==> src/rtl/ix_sb_issue_pkg.sv <==
// Shared definitions for the scoreboarded issue stage: default sizes,
// functional-unit index constants and decode payload field layout.
package ix_sb_issue_pkg;

  localparam int XLEN_DEF = 64;
  localparam int NREG_DEF = 32;
  localparam int NFU_DEF  = 2;
  localparam int PW_DEF   = 16;

  // Functional-unit indices as seen on dec_fu / ix_fu_valid bit positions.
  localparam int FU_INT = 0;
  localparam int FU_LSP = 1;

  // Payload field offsets; the issue stage forwards the payload untouched,
  // these only document how decode and the FUs agree to pack it.
  localparam int PL_OP_LSB   = 0;
  localparam int PL_OP_W     = 6;
  localparam int PL_OPT_LSB  = 6;
  localparam int PL_OPT_W    = 4;
  localparam int PL_MEMW_LSB = 10;
  localparam int PL_MEMW_W   = 2;

  // Memory access width encoding carried in the payload memw field.
  typedef enum logic [1:0] {
    MEMW_B = 2'd0,
    MEMW_H = 2'd1,
    MEMW_W = 2'd2,
    MEMW_D = 2'd3
  } memw_e;

  // Index width for n items, never narrower than one bit.
  function automatic int idx_w(input int n);
    return (n > 1) ? $clog2(n) : 1;
  endfunction

endpackage

==> src/rtl/ix_sb_issue_if.sv <==
// Decode, dispatch and writeback channels of the issue stage.
// slave = issue stage view, master = decode / functional-unit side.
interface ix_sb_issue_if #(
  parameter int XLEN = 64,
  parameter int NREG = 32,
  parameter int NFU  = 2,
  parameter int PW   = 16
);
  localparam int RW  = $clog2(NREG);
  localparam int FUW = ix_sb_issue_pkg::idx_w(NFU);

  // decode -> issue
  logic                 dec_valid;
  logic                 dec_ready;
  logic [XLEN-1:0]      dec_pc;
  logic [XLEN-1:0]      dec_imm;
  logic [PW-1:0]        dec_payload;
  logic [FUW-1:0]       dec_fu;
  logic [RW-1:0]        dec_rs1;
  logic [RW-1:0]        dec_rs2;
  logic                 dec_rs1_en;
  logic                 dec_rs2_en;
  logic [RW-1:0]        dec_rd;
  logic                 dec_wb_en;

  // issue -> functional units
  logic [NFU-1:0]       ix_fu_valid;
  logic [NFU-1:0]       ix_fu_ready;
  logic [XLEN-1:0]      ix_fu_pc;
  logic [XLEN-1:0]      ix_fu_imm;
  logic [XLEN-1:0]      ix_fu_rs1_val;
  logic [XLEN-1:0]      ix_fu_rs2_val;
  logic [RW-1:0]        ix_fu_dst;
  logic                 ix_fu_wb_en;
  logic [PW-1:0]        ix_fu_payload;

  // functional units -> writeback
  logic [NFU-1:0]       fu_wb_valid;
  logic [NFU-1:0]       fu_wb_ready;
  logic [NFU*RW-1:0]    fu_wb_dst;
  logic [NFU*XLEN-1:0]  fu_wb_result;
  logic [NFU*XLEN-1:0]  fu_wb_pc;

  modport slave (
    input  dec_valid, dec_pc, dec_imm, dec_payload, dec_fu,
           dec_rs1, dec_rs2, dec_rs1_en, dec_rs2_en, dec_rd, dec_wb_en,
    output dec_ready,
    output ix_fu_valid, ix_fu_pc, ix_fu_imm, ix_fu_rs1_val, ix_fu_rs2_val,
           ix_fu_dst, ix_fu_wb_en, ix_fu_payload,
    input  ix_fu_ready,
    input  fu_wb_valid, fu_wb_dst, fu_wb_result, fu_wb_pc,
    output fu_wb_ready
  );

  modport master (
    output dec_valid, dec_pc, dec_imm, dec_payload, dec_fu,
           dec_rs1, dec_rs2, dec_rs1_en, dec_rs2_en, dec_rd, dec_wb_en,
    input  dec_ready,
    input  ix_fu_valid, ix_fu_pc, ix_fu_imm, ix_fu_rs1_val, ix_fu_rs2_val,
           ix_fu_dst, ix_fu_wb_en, ix_fu_payload,
    output ix_fu_ready,
    output fu_wb_valid, fu_wb_dst, fu_wb_result, fu_wb_pc,
    input  fu_wb_ready
  );

endinterface

==> src/rtl/ix_sb_issue_rr_arb.sv <==
// Round-robin arbiter over NFU requesters. Search starts at the pointer;
// the pointer moves past the winner only when i_advance accepts a grant.
// Grants are suppressed while rst is low.
module ix_sb_issue_rr_arb #(
  parameter int NFU = 2,
  parameter int FUW = 1
) (
  input  logic           clk,
  input  logic           rst,
  input  logic [NFU-1:0] i_req,
  input  logic           i_advance,
  output logic [NFU-1:0] o_grant,
  output logic [FUW-1:0] o_idx,
  output logic           o_any
);

  logic [FUW-1:0] r_ptr;
  logic [NFU-1:0] w_req;
  logic [NFU-1:0] w_grant;
  logic [FUW-1:0] w_idx;
  logic           w_any;

  assign w_req = rst ? i_req : '0;

  // Pick the first requester at or after the pointer, wrapping at NFU.
  always_comb begin
    int  w_k;
    logic w_hit;
    w_grant = '0;
    w_idx   = '0;
    w_any   = 1'b0;
    w_k     = 0;
    w_hit   = 1'b0;
    for (int i = 0; i < NFU; i++) begin
      w_k = int'(r_ptr) + i;
      w_k = (w_k >= NFU) ? (w_k - NFU) : w_k;
      w_hit = !w_any && w_req[w_k];
      w_grant[w_k] = w_hit;
      w_idx = w_hit ? FUW'(w_k) : w_idx;
      w_any = w_any | w_hit;
    end
  end

  // Pointer advances to the slot after the winner; held when idle.
  always_ff @(posedge clk) begin
    if (!rst) begin
      r_ptr <= '0;
    end else if (i_advance && w_any) begin
      r_ptr <= (int'(w_idx) == NFU - 1) ? '0 : FUW'(int'(w_idx) + 1);
    end else begin
      r_ptr <= r_ptr;
    end
  end

  assign o_grant = w_grant;
  assign o_idx   = w_idx;
  assign o_any   = w_any;

endmodule

==> src/rtl/ix_sb_issue.sv <==
// Scoreboarded issue stage: register file, busy bits, single-entry
// dispatch register shared by all FUs, round-robin writeback.
// Optional macro IX_BYPASS_EN forwards the granted writeback value into
// operand select and the availability check in the same cycle.
module ix_sb_issue
  import ix_sb_issue_pkg::*;
#(
  parameter int XLEN = XLEN_DEF,
  parameter int NREG = NREG_DEF,
  parameter int NFU  = NFU_DEF,
  parameter int PW   = PW_DEF
) (
  input  logic          clk,
  input  logic          rst,
  ix_sb_issue_if.slave  bus
);

  localparam int RW  = $clog2(NREG);
  localparam int FUW = idx_w(NFU);

  // Register file (never reset) and scoreboard.
  logic [XLEN-1:0] r_rf [NREG];
  logic [NREG-1:0] r_busy;
  logic [NREG-1:0] w_busy_nxt;

  // Dispatch register.
  logic [NFU-1:0]  r_valid;
  logic [XLEN-1:0] r_pc;
  logic [XLEN-1:0] r_imm;
  logic [XLEN-1:0] r_rs1_val;
  logic [XLEN-1:0] r_rs2_val;
  logic [RW-1:0]   r_dst;
  logic            r_wb_en;
  logic [PW-1:0]   r_payload;

  // Writeback selection.
  logic [NFU-1:0]  w_wb_gnt;
  logic [FUW-1:0]  w_wb_idx;
  logic            w_wb_any;
  logic [RW-1:0]   w_wb_dst;
  logic [XLEN-1:0] w_wb_res;
  logic            w_fwd_vld;

  // Issue decision.
  logic            w_free;
  logic            w_fire;
  logic            w_fu_ok;
  logic            w_av_rs1;
  logic            w_av_rs2;
  logic            w_av_rd;
  logic            w_issue;
  logic            w_set;
  logic [XLEN-1:0] w_rs1_val;
  logic [XLEN-1:0] w_rs2_val;
  logic            w_unused_pc;

  ix_sb_issue_rr_arb #(.NFU(NFU), .FUW(FUW)) u_arb (
    .clk       (clk),
    .rst       (rst),
    .i_req     (bus.fu_wb_valid),
    .i_advance (1'b1),
    .o_grant   (w_wb_gnt),
    .o_idx     (w_wb_idx),
    .o_any     (w_wb_any)
  );

  assign w_wb_dst = bus.fu_wb_dst[int'(w_wb_idx)*RW +: RW];
  assign w_wb_res = bus.fu_wb_result[int'(w_wb_idx)*XLEN +: XLEN];
  assign bus.fu_wb_ready = w_wb_gnt;
  assign w_unused_pc = ^bus.fu_wb_pc;

`ifdef IX_BYPASS_EN
  assign w_fwd_vld = w_wb_any;
`else
  assign w_fwd_vld = 1'b0;
`endif

  // Operand source: x0 reads zero, then a matching forward, then the rf.
  function automatic logic [XLEN-1:0] f_opsel(
    input logic [RW-1:0]   r,
    input logic            fwd,
    input logic [RW-1:0]   fdst,
    input logic [XLEN-1:0] fres,
    input logic [XLEN-1:0] rfv
  );
    if (r == '0) begin
      return '0;
    end else if (fwd && (fdst == r)) begin
      return fres;
    end else begin
      return rfv;
    end
  endfunction

  assign w_av_rs1 = (bus.dec_rs1 == '0) || !r_busy[bus.dec_rs1] ||
                    (w_fwd_vld && (w_wb_dst == bus.dec_rs1));
  assign w_av_rs2 = (bus.dec_rs2 == '0) || !r_busy[bus.dec_rs2] ||
                    (w_fwd_vld && (w_wb_dst == bus.dec_rs2));
  assign w_av_rd  = (bus.dec_rd == '0) || !r_busy[bus.dec_rd] ||
                    (w_fwd_vld && (w_wb_dst == bus.dec_rd));

  assign w_fire  = (r_valid & bus.ix_fu_ready) != '0;
  assign w_free  = (r_valid == '0) || w_fire;
  assign w_fu_ok = int'(bus.dec_fu) < NFU;
  assign w_issue = rst && bus.dec_valid && w_free && w_fu_ok &&
                   (!bus.dec_rs1_en || w_av_rs1) &&
                   (!bus.dec_rs2_en || w_av_rs2) &&
                   (!bus.dec_wb_en  || w_av_rd);
  assign bus.dec_ready = rst && !(bus.dec_valid && !w_issue);
  assign w_set = w_issue && bus.dec_wb_en && (bus.dec_rd != '0);

  assign w_rs1_val = f_opsel(bus.dec_rs1, w_fwd_vld, w_wb_dst, w_wb_res, r_rf[bus.dec_rs1]);
  assign w_rs2_val = f_opsel(bus.dec_rs2, w_fwd_vld, w_wb_dst, w_wb_res, r_rf[bus.dec_rs2]);

  // Busy update: grant clears, issue sets, set wins on the same register.
  always_comb begin
    w_busy_nxt = '0;
    for (int r = 1; r < NREG; r++) begin
      w_busy_nxt[r] = (r_busy[r] & ~(w_wb_any && (w_wb_dst == RW'(r)))) |
                      (w_set && (bus.dec_rd == RW'(r)));
    end
  end

  // Scoreboard state register.
  always_ff @(posedge clk) begin
    if (!rst) begin
      r_busy <= '0;
    end else begin
      r_busy <= w_busy_nxt;
    end
  end

  // Granted writeback lands in the rf; writes to x0 are dropped.
  always_ff @(posedge clk) begin
    if (w_wb_any && (w_wb_dst != '0)) begin
      r_rf[w_wb_dst] <= w_wb_res;
    end
  end

  // Dispatch valid: load on issue, drop on handshake, otherwise hold.
  always_ff @(posedge clk) begin
    if (!rst) begin
      r_valid <= '0;
    end else if (w_issue) begin
      r_valid <= NFU'(1'b1) << bus.dec_fu;
    end else if (w_fire) begin
      r_valid <= '0;
    end else begin
      r_valid <= r_valid;
    end
  end

  // Dispatch payload: captured on issue and frozen until the next issue.
  always_ff @(posedge clk) begin
    if (!rst) begin
      r_pc      <= '0;
      r_imm     <= '0;
      r_rs1_val <= '0;
      r_rs2_val <= '0;
      r_dst     <= '0;
      r_wb_en   <= 1'b0;
      r_payload <= '0;
    end else if (w_issue) begin
      r_pc      <= bus.dec_pc;
      r_imm     <= bus.dec_imm;
      r_rs1_val <= w_rs1_val;
      r_rs2_val <= w_rs2_val;
      r_dst     <= bus.dec_rd;
      r_wb_en   <= bus.dec_wb_en;
      r_payload <= bus.dec_payload;
    end else begin
      r_pc      <= r_pc;
      r_imm     <= r_imm;
      r_rs1_val <= r_rs1_val;
      r_rs2_val <= r_rs2_val;
      r_dst     <= r_dst;
      r_wb_en   <= r_wb_en;
      r_payload <= r_payload;
    end
  end

  assign bus.ix_fu_valid   = r_valid;
  assign bus.ix_fu_pc      = r_pc;
  assign bus.ix_fu_imm     = r_imm;
  assign bus.ix_fu_rs1_val = r_rs1_val;
  assign bus.ix_fu_rs2_val = r_rs2_val;
  assign bus.ix_fu_dst     = r_dst;
  assign bus.ix_fu_wb_en   = r_wb_en;
  assign bus.ix_fu_payload = r_payload;

endmodule
==> src/flat_wrapper.sv <==
// flat-port wrapper written by rule: the top's interface ports become plain ports
module ix_sb_issue_flat import ix_sb_issue_pkg::*;
#(
  parameter int XLEN = XLEN_DEF,
  parameter int NREG = NREG_DEF,
  parameter int NFU  = NFU_DEF,
  parameter int PW   = PW_DEF
)
  (clk, rst, bus_dec_valid, bus_dec_pc, bus_dec_imm, bus_dec_payload, bus_dec_fu, bus_dec_rs1, bus_dec_rs2, bus_dec_rs1_en, bus_dec_rs2_en, bus_dec_rd, bus_dec_wb_en, bus_dec_ready, bus_ix_fu_valid, bus_ix_fu_pc, bus_ix_fu_imm, bus_ix_fu_rs1_val, bus_ix_fu_rs2_val, bus_ix_fu_dst, bus_ix_fu_wb_en, bus_ix_fu_payload, bus_ix_fu_ready, bus_fu_wb_valid, bus_fu_wb_dst, bus_fu_wb_result, bus_fu_wb_pc, bus_fu_wb_ready);
  ix_sb_issue_if #(.XLEN(XLEN), .NREG(NREG), .NFU(NFU), .PW(PW)) bus_i ();
  input  logic clk;
  input  logic rst;
  input wire logic [$bits(bus_i.dec_valid)-1:0] bus_dec_valid;
  input wire logic [$bits(bus_i.dec_pc)-1:0] bus_dec_pc;
  input wire logic [$bits(bus_i.dec_imm)-1:0] bus_dec_imm;
  input wire logic [$bits(bus_i.dec_payload)-1:0] bus_dec_payload;
  input wire logic [$bits(bus_i.dec_fu)-1:0] bus_dec_fu;
  input wire logic [$bits(bus_i.dec_rs1)-1:0] bus_dec_rs1;
  input wire logic [$bits(bus_i.dec_rs2)-1:0] bus_dec_rs2;
  input wire logic [$bits(bus_i.dec_rs1_en)-1:0] bus_dec_rs1_en;
  input wire logic [$bits(bus_i.dec_rs2_en)-1:0] bus_dec_rs2_en;
  input wire logic [$bits(bus_i.dec_rd)-1:0] bus_dec_rd;
  input wire logic [$bits(bus_i.dec_wb_en)-1:0] bus_dec_wb_en;
  output wire logic [$bits(bus_i.dec_ready)-1:0] bus_dec_ready;
  output wire logic [$bits(bus_i.ix_fu_valid)-1:0] bus_ix_fu_valid;
  output wire logic [$bits(bus_i.ix_fu_pc)-1:0] bus_ix_fu_pc;
  output wire logic [$bits(bus_i.ix_fu_imm)-1:0] bus_ix_fu_imm;
  output wire logic [$bits(bus_i.ix_fu_rs1_val)-1:0] bus_ix_fu_rs1_val;
  output wire logic [$bits(bus_i.ix_fu_rs2_val)-1:0] bus_ix_fu_rs2_val;
  output wire logic [$bits(bus_i.ix_fu_dst)-1:0] bus_ix_fu_dst;
  output wire logic [$bits(bus_i.ix_fu_wb_en)-1:0] bus_ix_fu_wb_en;
  output wire logic [$bits(bus_i.ix_fu_payload)-1:0] bus_ix_fu_payload;
  input wire logic [$bits(bus_i.ix_fu_ready)-1:0] bus_ix_fu_ready;
  input wire logic [$bits(bus_i.fu_wb_valid)-1:0] bus_fu_wb_valid;
  input wire logic [$bits(bus_i.fu_wb_dst)-1:0] bus_fu_wb_dst;
  input wire logic [$bits(bus_i.fu_wb_result)-1:0] bus_fu_wb_result;
  input wire logic [$bits(bus_i.fu_wb_pc)-1:0] bus_fu_wb_pc;
  output wire logic [$bits(bus_i.fu_wb_ready)-1:0] bus_fu_wb_ready;
  assign bus_i.dec_valid = bus_dec_valid;
  assign bus_i.dec_pc = bus_dec_pc;
  assign bus_i.dec_imm = bus_dec_imm;
  assign bus_i.dec_payload = bus_dec_payload;
  assign bus_i.dec_fu = bus_dec_fu;
  assign bus_i.dec_rs1 = bus_dec_rs1;
  assign bus_i.dec_rs2 = bus_dec_rs2;
  assign bus_i.dec_rs1_en = bus_dec_rs1_en;
  assign bus_i.dec_rs2_en = bus_dec_rs2_en;
  assign bus_i.dec_rd = bus_dec_rd;
  assign bus_i.dec_wb_en = bus_dec_wb_en;
  assign bus_dec_ready = bus_i.dec_ready;
  assign bus_ix_fu_valid = bus_i.ix_fu_valid;
  assign bus_ix_fu_pc = bus_i.ix_fu_pc;
  assign bus_ix_fu_imm = bus_i.ix_fu_imm;
  assign bus_ix_fu_rs1_val = bus_i.ix_fu_rs1_val;
  assign bus_ix_fu_rs2_val = bus_i.ix_fu_rs2_val;
  assign bus_ix_fu_dst = bus_i.ix_fu_dst;
  assign bus_ix_fu_wb_en = bus_i.ix_fu_wb_en;
  assign bus_ix_fu_payload = bus_i.ix_fu_payload;
  assign bus_i.ix_fu_ready = bus_ix_fu_ready;
  assign bus_i.fu_wb_valid = bus_fu_wb_valid;
  assign bus_i.fu_wb_dst = bus_fu_wb_dst;
  assign bus_i.fu_wb_result = bus_fu_wb_result;
  assign bus_i.fu_wb_pc = bus_fu_wb_pc;
  assign bus_fu_wb_ready = bus_i.fu_wb_ready;
  ix_sb_issue #(.XLEN(XLEN), .NREG(NREG), .NFU(NFU), .PW(PW)) u_core (.clk(clk), .rst(rst), .bus(bus_i));
endmodule
==> config.mk <==
export PLATFORM = ihp-sg13g2
export DESIGN_NAME = ix_sb_issue_flat
export DESIGN_NICKNAME = d
export VERILOG_FILES = /design/src/rtl/ix_sb_issue_pkg.sv /design/src/rtl/ix_sb_issue_if.sv /design/src/rtl/ix_sb_issue_rr_arb.sv /design/src/rtl/ix_sb_issue.sv /design/src/flat_wrapper.sv
export SDC_FILE = /design/constraint.sdc
export NUM_CORES = 2
export LEC_CHECK = 0
export BUFFER_PORTS_ARGS = -buffer_cell sg13g2_buf_2
export CAP_MARGIN = 5
export CORE_MARGIN = 18
export CORE_UTILIZATION = 40
export DETAILED_ROUTE_END_ITERATION = 10
export GPL_TIMING_DRIVEN = 1
export SYNTH_ARGS = -nofsm -noshare
export SYNTH_HDL_FRONTEND = slang
export SYNTH_SLANG_ARGS = --single-unit
==> constraint.sdc <==
create_clock -name clk -period 4.61 [get_ports clk]
set_clock_uncertainty 0.1 [all_clocks]
set_input_delay 0.6915 -clock clk [delete_from_list [all_inputs] [get_ports clk]]
set_output_delay 0.6915 -clock clk [all_outputs]
set_load 0.02 [all_outputs]
=== After elaboration in Yosys (flattened, before gate mapping) ===
Memory sizes are Yosys's and may differ from the RTL's.
Cells that the tools add are included.

* Output and inout port bits: 283
* Bits of input ports: 436
* Memories: 1
* Memory bits (writable): 2,048
* Word-level logic and storage cells: 315
* Register bits: 313

* Mux-type cells: 29
* Eq/ne operators: 62
* Bitwise logic cells: 96
* Add/sub/neg operators: 4
* $lt $le $gt $ge: 9
* Reductions and logical operators: 99
* Shifts and indexed selects: 3
* Multiply operators: 1

{| class="wikitable"
|+ Memory list
! memory !! depth !! bits a word !! read ports !! clocked after Yosys merged registers in !! wr ports !! line !! source
|-
| u_core.r_rf || 32 || 64 || 2 || 0 || 1 || ix_sb_issue.sv:22 || <nowiki>logic [XLEN-1:0] r_rf [NREG];</nowiki>
|}

{| class="wikitable"
|+ Operator list
! operator !! count
|-
| equality test 5 bit (second input constant) || 32
|-
| 2-to-1 mux 64 bit || 2
|-
| variable part select 128 x 8 -> 64 bit || 1
|-
| equality test 5 x 4 -> 1 bit (second input constant) || 16
|-
| logical AND 1 bit || 75
|-
| >= comparator 32 x 1 -> 1 bit (second input constant) || 2
|-
| < comparator 32 x 3 -> 1 bit (second input constant) || 2
|-
| 2-to-1 mux 32 bit || 2
|-
| equality test 5 x 3 -> 1 bit (second input constant) || 8
|-
| bitwise OR 1 bit || 32
|-
| variable part select 10 x 32 -> 5 bit || 1
|-
| bitwise AND 1 bit || 31
|-
| NOT 1 bit || 31
|-
| equality test 5 x 2 -> 1 bit (second input constant) || 4
|-
| < comparator 5 x 6 -> 1 bit (second input constant) || 3
|-
| 2-to-1 mux 1 bit || 16
|-
| binary-select mux 1 bit (select 5 bit) || 3
|-
| logical NOT 5 bit || 3
|-
| equality test 5 x 1 -> 1 bit (second input constant) || 2
|-
| nonzero test 5 bit || 2
|-
| logical NOT 1 bit || 9
|-
| logical OR 1 bit || 7
|-
| 2-to-1 mux 2 bit || 3
|-
| bitwise AND 2 bit || 2
|-
| other kinds (12) || 14
|}

=== Longest topological paths before layout ===
* Depth in word-level cells: 15
* Depth in mapped cells: 13
* Depth with buffers taken out: 7

=== Cells and area by module ===
A second synthesis with hierarchy kept.

* Cell total of the unflattened synthesis: 10,284
* Area, all modules: 221,461.3 um^2

{| class="wikitable"
|+ By module, submodules not included
! module !! cells an instance !! area each (um^2) !! times used
|-
| ix_sb_issue || 10,270 || 221,305.3 || 1
|-
| ix_sb_issue_rr_arb || 14 || 156.0 || 1
|}

=== Worst setup path before layout ===
No wires, ideal clock.

* Path kind: input-to-output
* From: in bus_dec_rs2[0]
* To: out bus_dec_ready
* Stages on the path: 11
* Path buffers: 5
* Data required time: 3.819 ns
* Arrival: 1.907 ns
* Slack: 1.911 ns
* Cell sequence: buf_8 > buf_8 > mux4_1 > mux2_1 > a221oi_1 > nand3b_1 > nand3_1 > buf_4 > buf_8 > buf_4 > a21oi_1

* Cells in the longest elaborated chain, start to end: 11
* Elaborated cells between the ends (all ways): 12
* Classes of those cells: mux (2); reduce/logical (10)

{| class="wikitable"
|+ RTL lines
! item !! line !! source
|-
| start: declaration || flat_wrapper.sv:19 || <nowiki>input wire logic [$bits(bus_i.dec_rs2)-1:0] bus_dec_rs2;</nowiki>
|-
| binary-select mux 1 bit (select 5 bit) || ix_sb_issue.sv:97 || <nowiki>assign w_av_rs2 = (bus.dec_rs2 == '0) || !r_busy[bus.dec_rs2] ||</nowiki>
|-
| 2-to-1 mux 1 bit (implied by the code) || ix_sb_issue.sv:97 ||
|-
| logical NOT 1 bit || ix_sb_issue.sv:97 ||
|-
| logical OR 1 bit (*) || ix_sb_issue.sv:97 ||
|-
| logical OR 1 bit (*) || ix_sb_issue.sv:107 || <nowiki>(!bus.dec_rs2_en || w_av_rs2) &&</nowiki>
|-
| logical AND 1 bit (*) || ix_sb_issue.sv:106 || <nowiki>(!bus.dec_rs1_en || w_av_rs1) &&</nowiki>
|-
| logical AND 1 bit (*) || ix_sb_issue.sv:107 ||
|-
| logical NOT 1 bit (*) || ix_sb_issue.sv:109 || <nowiki>assign bus.dec_ready = rst && !(bus.dec_valid && !w_issue);</nowiki>
|-
| logical AND 1 bit (*) || ix_sb_issue.sv:109 ||
|-
| logical NOT 1 bit (*) || ix_sb_issue.sv:109 ||
|-
| logical AND 1 bit (*) || ix_sb_issue.sv:109 ||
|-
| end: declaration || flat_wrapper.sv:24 || <nowiki>output wire logic [$bits(bus_i.dec_ready)-1:0] bus_dec_ready;</nowiki>
|}

Every way passes the cells marked *; elsewhere a longest branch is shown, timed or not. The select of a mux whose other input is x is not followed.

=== Worst setup path in the final report ===
* From: in bus_dec_rs1[0]
* To: reg u_core.r_rs1_val[44] (netlist: u_core.bus.ix_fu_rs1_val[44])

* Cells in the longest elaborated chain, start to end: 8
* Elaborated cells between the ends (all ways): 11
* Classes of those cells: mux (3); reduce/logical (7); memory (1)

{| class="wikitable"
|+ RTL lines
! item !! line !! source
|-
| start: declaration || flat_wrapper.sv:18 || <nowiki>input wire logic [$bits(bus_i.dec_rs1)-1:0] bus_dec_rs1;</nowiki>
|-
| binary-select mux 1 bit (select 5 bit) || ix_sb_issue.sv:95 || <nowiki>assign w_av_rs1 = (bus.dec_rs1 == '0) || !r_busy[bus.dec_rs1] ||</nowiki>
|-
| 2-to-1 mux 1 bit (implied by the code) || ix_sb_issue.sv:95 ||
|-
| logical NOT 1 bit || ix_sb_issue.sv:95 ||
|-
| logical OR 1 bit || ix_sb_issue.sv:95 ||
|-
| logical OR 1 bit || ix_sb_issue.sv:106 ||
|-
| logical AND 1 bit || ix_sb_issue.sv:105 || <nowiki>assign w_issue = rst && bus.dec_valid && w_free && w_fu_ok &&</nowiki>
|-
| logical AND 1 bit || ix_sb_issue.sv:106 ||
|-
| logical AND 1 bit || ix_sb_issue.sv:107 ||
|-
| end signal: assignment || ix_sb_issue.sv:166 || <nowiki>r_rs1_val <= w_rs1_val;</nowiki>
|-
| end signal: assignment || ix_sb_issue.sv:174 || <nowiki>r_rs1_val <= r_rs1_val;</nowiki>
|-
| end: declaration || ix_sb_issue.sv:30 || <nowiki>logic [XLEN-1:0] r_rs1_val;</nowiki>
|}

Several ways; a longest one is shown, not always the timed one. The select of a mux whose other input is x is not followed.
A chain may end at the register's enable or synchronous reset.

==> summary.md <==
| Metric | Value |
|---|---|
| Status | `finished, violations left` |
| Failing checks | `max-fanout violations` |
| Fin crit share | `74.78%` |
| Endpoints failing setup | `0` |
| Clock Sink Count | `2296` |
| Worst-path clk slew | `0.02 ns` |
| Tmin final | `3.447 ns` |
| HPWL after DPL | `417.4 mm` |
| Slew Viols, Final | `0` |
| DR pass1 iterations | `5` |
| RSZ-0062 raised after global routing | `false` |
| Global route overflow | `0` |
| Layout Nets | `14660` |
| Residual DRC | `0` |
| CTS buffer count | `361` |
| YS warnings | `2` |
| CP Data Required Time | `4.83 ns` |
| Arr. time, crit path | `3.67 ns` |
| Final Hold Viols | `0` |
| Core area | `0.5569 mm^2` |
| Hold Slack | `0.1922 ns` |
| Via density | `6.339` |
| Leak Pwr | `20200 nW` |
| H-tree levels | `6` |
| Antenna Nets Post-Route | `0` |
| Number of synthesized register bits | `2296` |
| MaxCap Viol Count | `0` |
| Synthesized area per cell | `21.27 um^2` |
| CP endpoint kind | `flip-flop` |
| Critical Path Start Type | `input port` |
| Metal3 wire len | `254.5 mm` |
| Int Power | `48.93 mW` |
| Critical path cell sequence | `buf_2 > buf_2 > buf_1 > buf_1 > buf_1 > buf_1 > buf_1 > buf_1 > mux4_1 > mux2_1 > mux4_1 > mux2_1` |
| Non-Filler Instances | `14260` |
| P&R area growth vs syn | `16.39%` |
| Worst path slowest cell | `buf_1` |
| Routed len/inst | `37.40 um` |
| Gr usage total | `10.66%` |
| Layout cell share with drive strength beyond 1 | `7.977%` |
| Horiz. Die Dim | `784.5 um` |
| HP Class | `reg -> reg` |
| Slew at the pin closest to its max-slew limit | `1.263 ns` |
| DP Cell Count | `13860` |
| I/O Buffers | `590` |
| Post-CTS Setup Repair Bufs | `0` |
| Cell Rows | `197` |
| Cells after Synth | `10540` |
| Resized cells post-CTS | `0` |
| Placer congestion estimate | `0.4804` |
| Filler Cells Inserted | `31170` |
| Via count | `90420` |
| Metal2 WL | `259.9 mm` |
| Register-to-Register Path Depth | `11` |
| Initial DRC count | `4936` |
| Final worst slack | `1.163 ns` |
| Global-route wire length before repair | `757.4 mm` |
| FMAX | `290.1 MHz` |
| Sequential fraction of the synthesis area | `50.19%` |
| Antenna violations before repair | `19` |
| Synth Cell Area | `0.2241 mm^2` |
| WHS Path Cells | `2` |
| Power Dens Cells | `234.3 mW/mm^2` |
| Max-fanout violation count | `1` |
| Initial core utilization | `40.24%` |
| Max_slew headroom | `49.62%` |
| Netlist cell types | `30` |
| Worst-skew pair later-pin latency | `0.45 ns` |
| Critical path's largest stage delay | `0.34 ns` |
| CTS tree | `built` |
| DRT Wirelength | `533.5 mm` |
| Dpl ws | `0.7334 ns` |
| Pin count of the biggest net entering global routing | `9` |
| Top fanout value on the critical path | `8` |
| Number of global-route vias before repair | `91100` |
| Clk pwr share | `30.9%` |
| Hold buffers post-CTS | `0` |
| Metal4 routed WL | `18.44 mm` |
| Seq pwr share | `56.3%` |
| Chip height | `784.5 um` |
| Sw Share | `19.91%` |
| Top cell by count, worst path | `buf_1` |
| Setup TNS | `0 ns` |
| Critical path class | `in -> reg` |
| Root buffer cell | `buf_16` |
| I/O pin total | `719` |
| Well-Tap Cells | `0` |
| CTS max path bufs | `4` |
| Die area | `0.6155 mm^2` |
| NetSw | `12.17 mW` |
| Combinational Power Share | `12.8%` |
| VDD IR-drop max | `7.141 mV` |
## area by class of cell
type	instances	area [um^2]	area share, %
multi-input cells	6976	95540	36.63
diodes	9	48.99	0.01878
inverters	13	74.39	0.02852
clock buffers	394	17870	6.852
tie cells	2296	16660	6.388
repair buffers	2278	18150	6.960
clock inverters	1	7.258	0.002782
flip-flops and latches	2296	112500	43.12
## placed cells by master (no fill, tap or decap), types with 14 or more instances in the layout
master and count:
nand2b_1 24, a21oi_1 736, tiehi 2296, mux4_1 1036, nand3_1 43, buf_4 20, o21ai_1 1533, mux2_1 649
dfrbpq_1 2296, buf_1 1540, buf_2 706, nand3b_1 14, and2_1 358, nor2b_1 17, nor2_1 657, nand2_1 1668
buf_16 394, a22oi_1 209, nand4_1 14
## logic make-up (layout without fill, tap and decap cells)
group / Yosys count / in the layout / synth area share, %
AOI/OAI and AO/OA: 2481 / 2481 / 10.22
buffers and inverters: 1265 / 2686 / 7.177
DFF: 2296 / 2296 / 50.19
muxes: 1685 / 1685 / 22.87
other: 1 / 2305 / 0.003239
and+or+nand+nor: 2810 / 2810 / 9.545
## metrics by stage
step | util [%] | instance area, um^2 | total power [mW]
after global routing | 46.83 | 260800 | 62.89
after floorplan | - | 240800 | 39.96
after detailed placement | 43.62 | 242900 | 42.31
after CTS | 46.83 | 260800 | 61.03
final | 46.84 | 260800 | 61.12
after global placement | 43.62 | 242900 | 42.04
## state kept, by name, indices dropped and copies added (netlist names), 5 cells and up
| signal | cells |
|---|---|
| u_core.bus.ix_fu_payload | 16 |
| u_core.bus.ix_fu_rs2_val | 64 |
| u_core.bus.ix_fu_pc | 64 |
| u_core.bus.ix_fu_rs1_val | 64 |
| u_core.bus.ix_fu_dst | 5 |
| u_core.bus.ix_fu_imm | 64 |
| u_core.r_rf | 1984 |
| u_core.r_busy | 31 |
## Yosys cell counts
library cell | count | area share [%]
a21o_1 | 1 | 0.0057
a21oi_1 | 736 | 3.0
a221oi_1 | 2 | 0.013
a22oi_1 | 209 | 1.0
and2_1 | 358 | 1.4
and3_1 | 7 | 0.040
buf_1 | 156 | 0.51
buf_16 | 24 | 0.49
buf_2 | 459 | 1.9
buf_4 | 533 | 3.5
buf_8 | 80 | 0.84
dfrbpq_1 | 2296 | 50
inv_1 | 11 | 0.027
inv_2 | 2 | 0.0065
mux2_1 | 649 | 5.3
mux4_1 | 1036 | 18
nand2_1 | 1668 | 5.4
nand2b_1 | 24 | 0.097
nand3_1 | 43 | 0.17
nand3b_1 | 14 | 0.079
nand4_1 | 14 | 0.068
nor2_1 | 657 | 2.1
nor2_2 | 1 | 0.0049
nor2b_1 | 17 | 0.069
nor3_1 | 4 | 0.016
nor3_2 | 1 | 0.0073
o21ai_1 | 1533 | 6.2
or2_1 | 1 | 0.0040
or4_1 | 1 | 0.0065
tiehi | 1 | 0.0032
## worst max-delay path, delay by kind of cell
family,cells,cell delay [ns]
buffers and inverters,8,2.20
muxes,4,0.75
## layer usage
layer | share of wire [%] | track usage [%]
Metal2 | 49 | 24.11
Metal3 | 48 | 18.62
Metal4 | 3.5 | 0.2890
Metal5 | 0.12 | 0.04083
## power groups by stage
stage          combinational, mW  sequential [mW]  clock, mW
6_report                    7.81             34.4       18.9
5_1_grt                     8.55             34.7       19.6
4_1_cts                     7.78             34.4       18.9
3_5_place_dp                7.73             34.6          0
3_3_place_gp                7.56             34.5          0
2_1_floorplan               6.00             34.0          0
## path summary, 6_finish.rpt
check,to,slack [ns],startpoint
hold / removal,u_core.r_rf[28][30],0.19,u_core.r_rf[28][30]
setup / recovery,u_core.bus.ix_fu_rs1_val[44],1.16,bus_dec_rs1[0]
hold reg to reg,u_core.r_rf[28][30],0.19,u_core.r_rf[28][30]
setup reg to reg,u_core.r_rf[24][15],1.67,u_core.u_arb.r_ptr
Note: power is estimated with default switching activity, not from simulation.
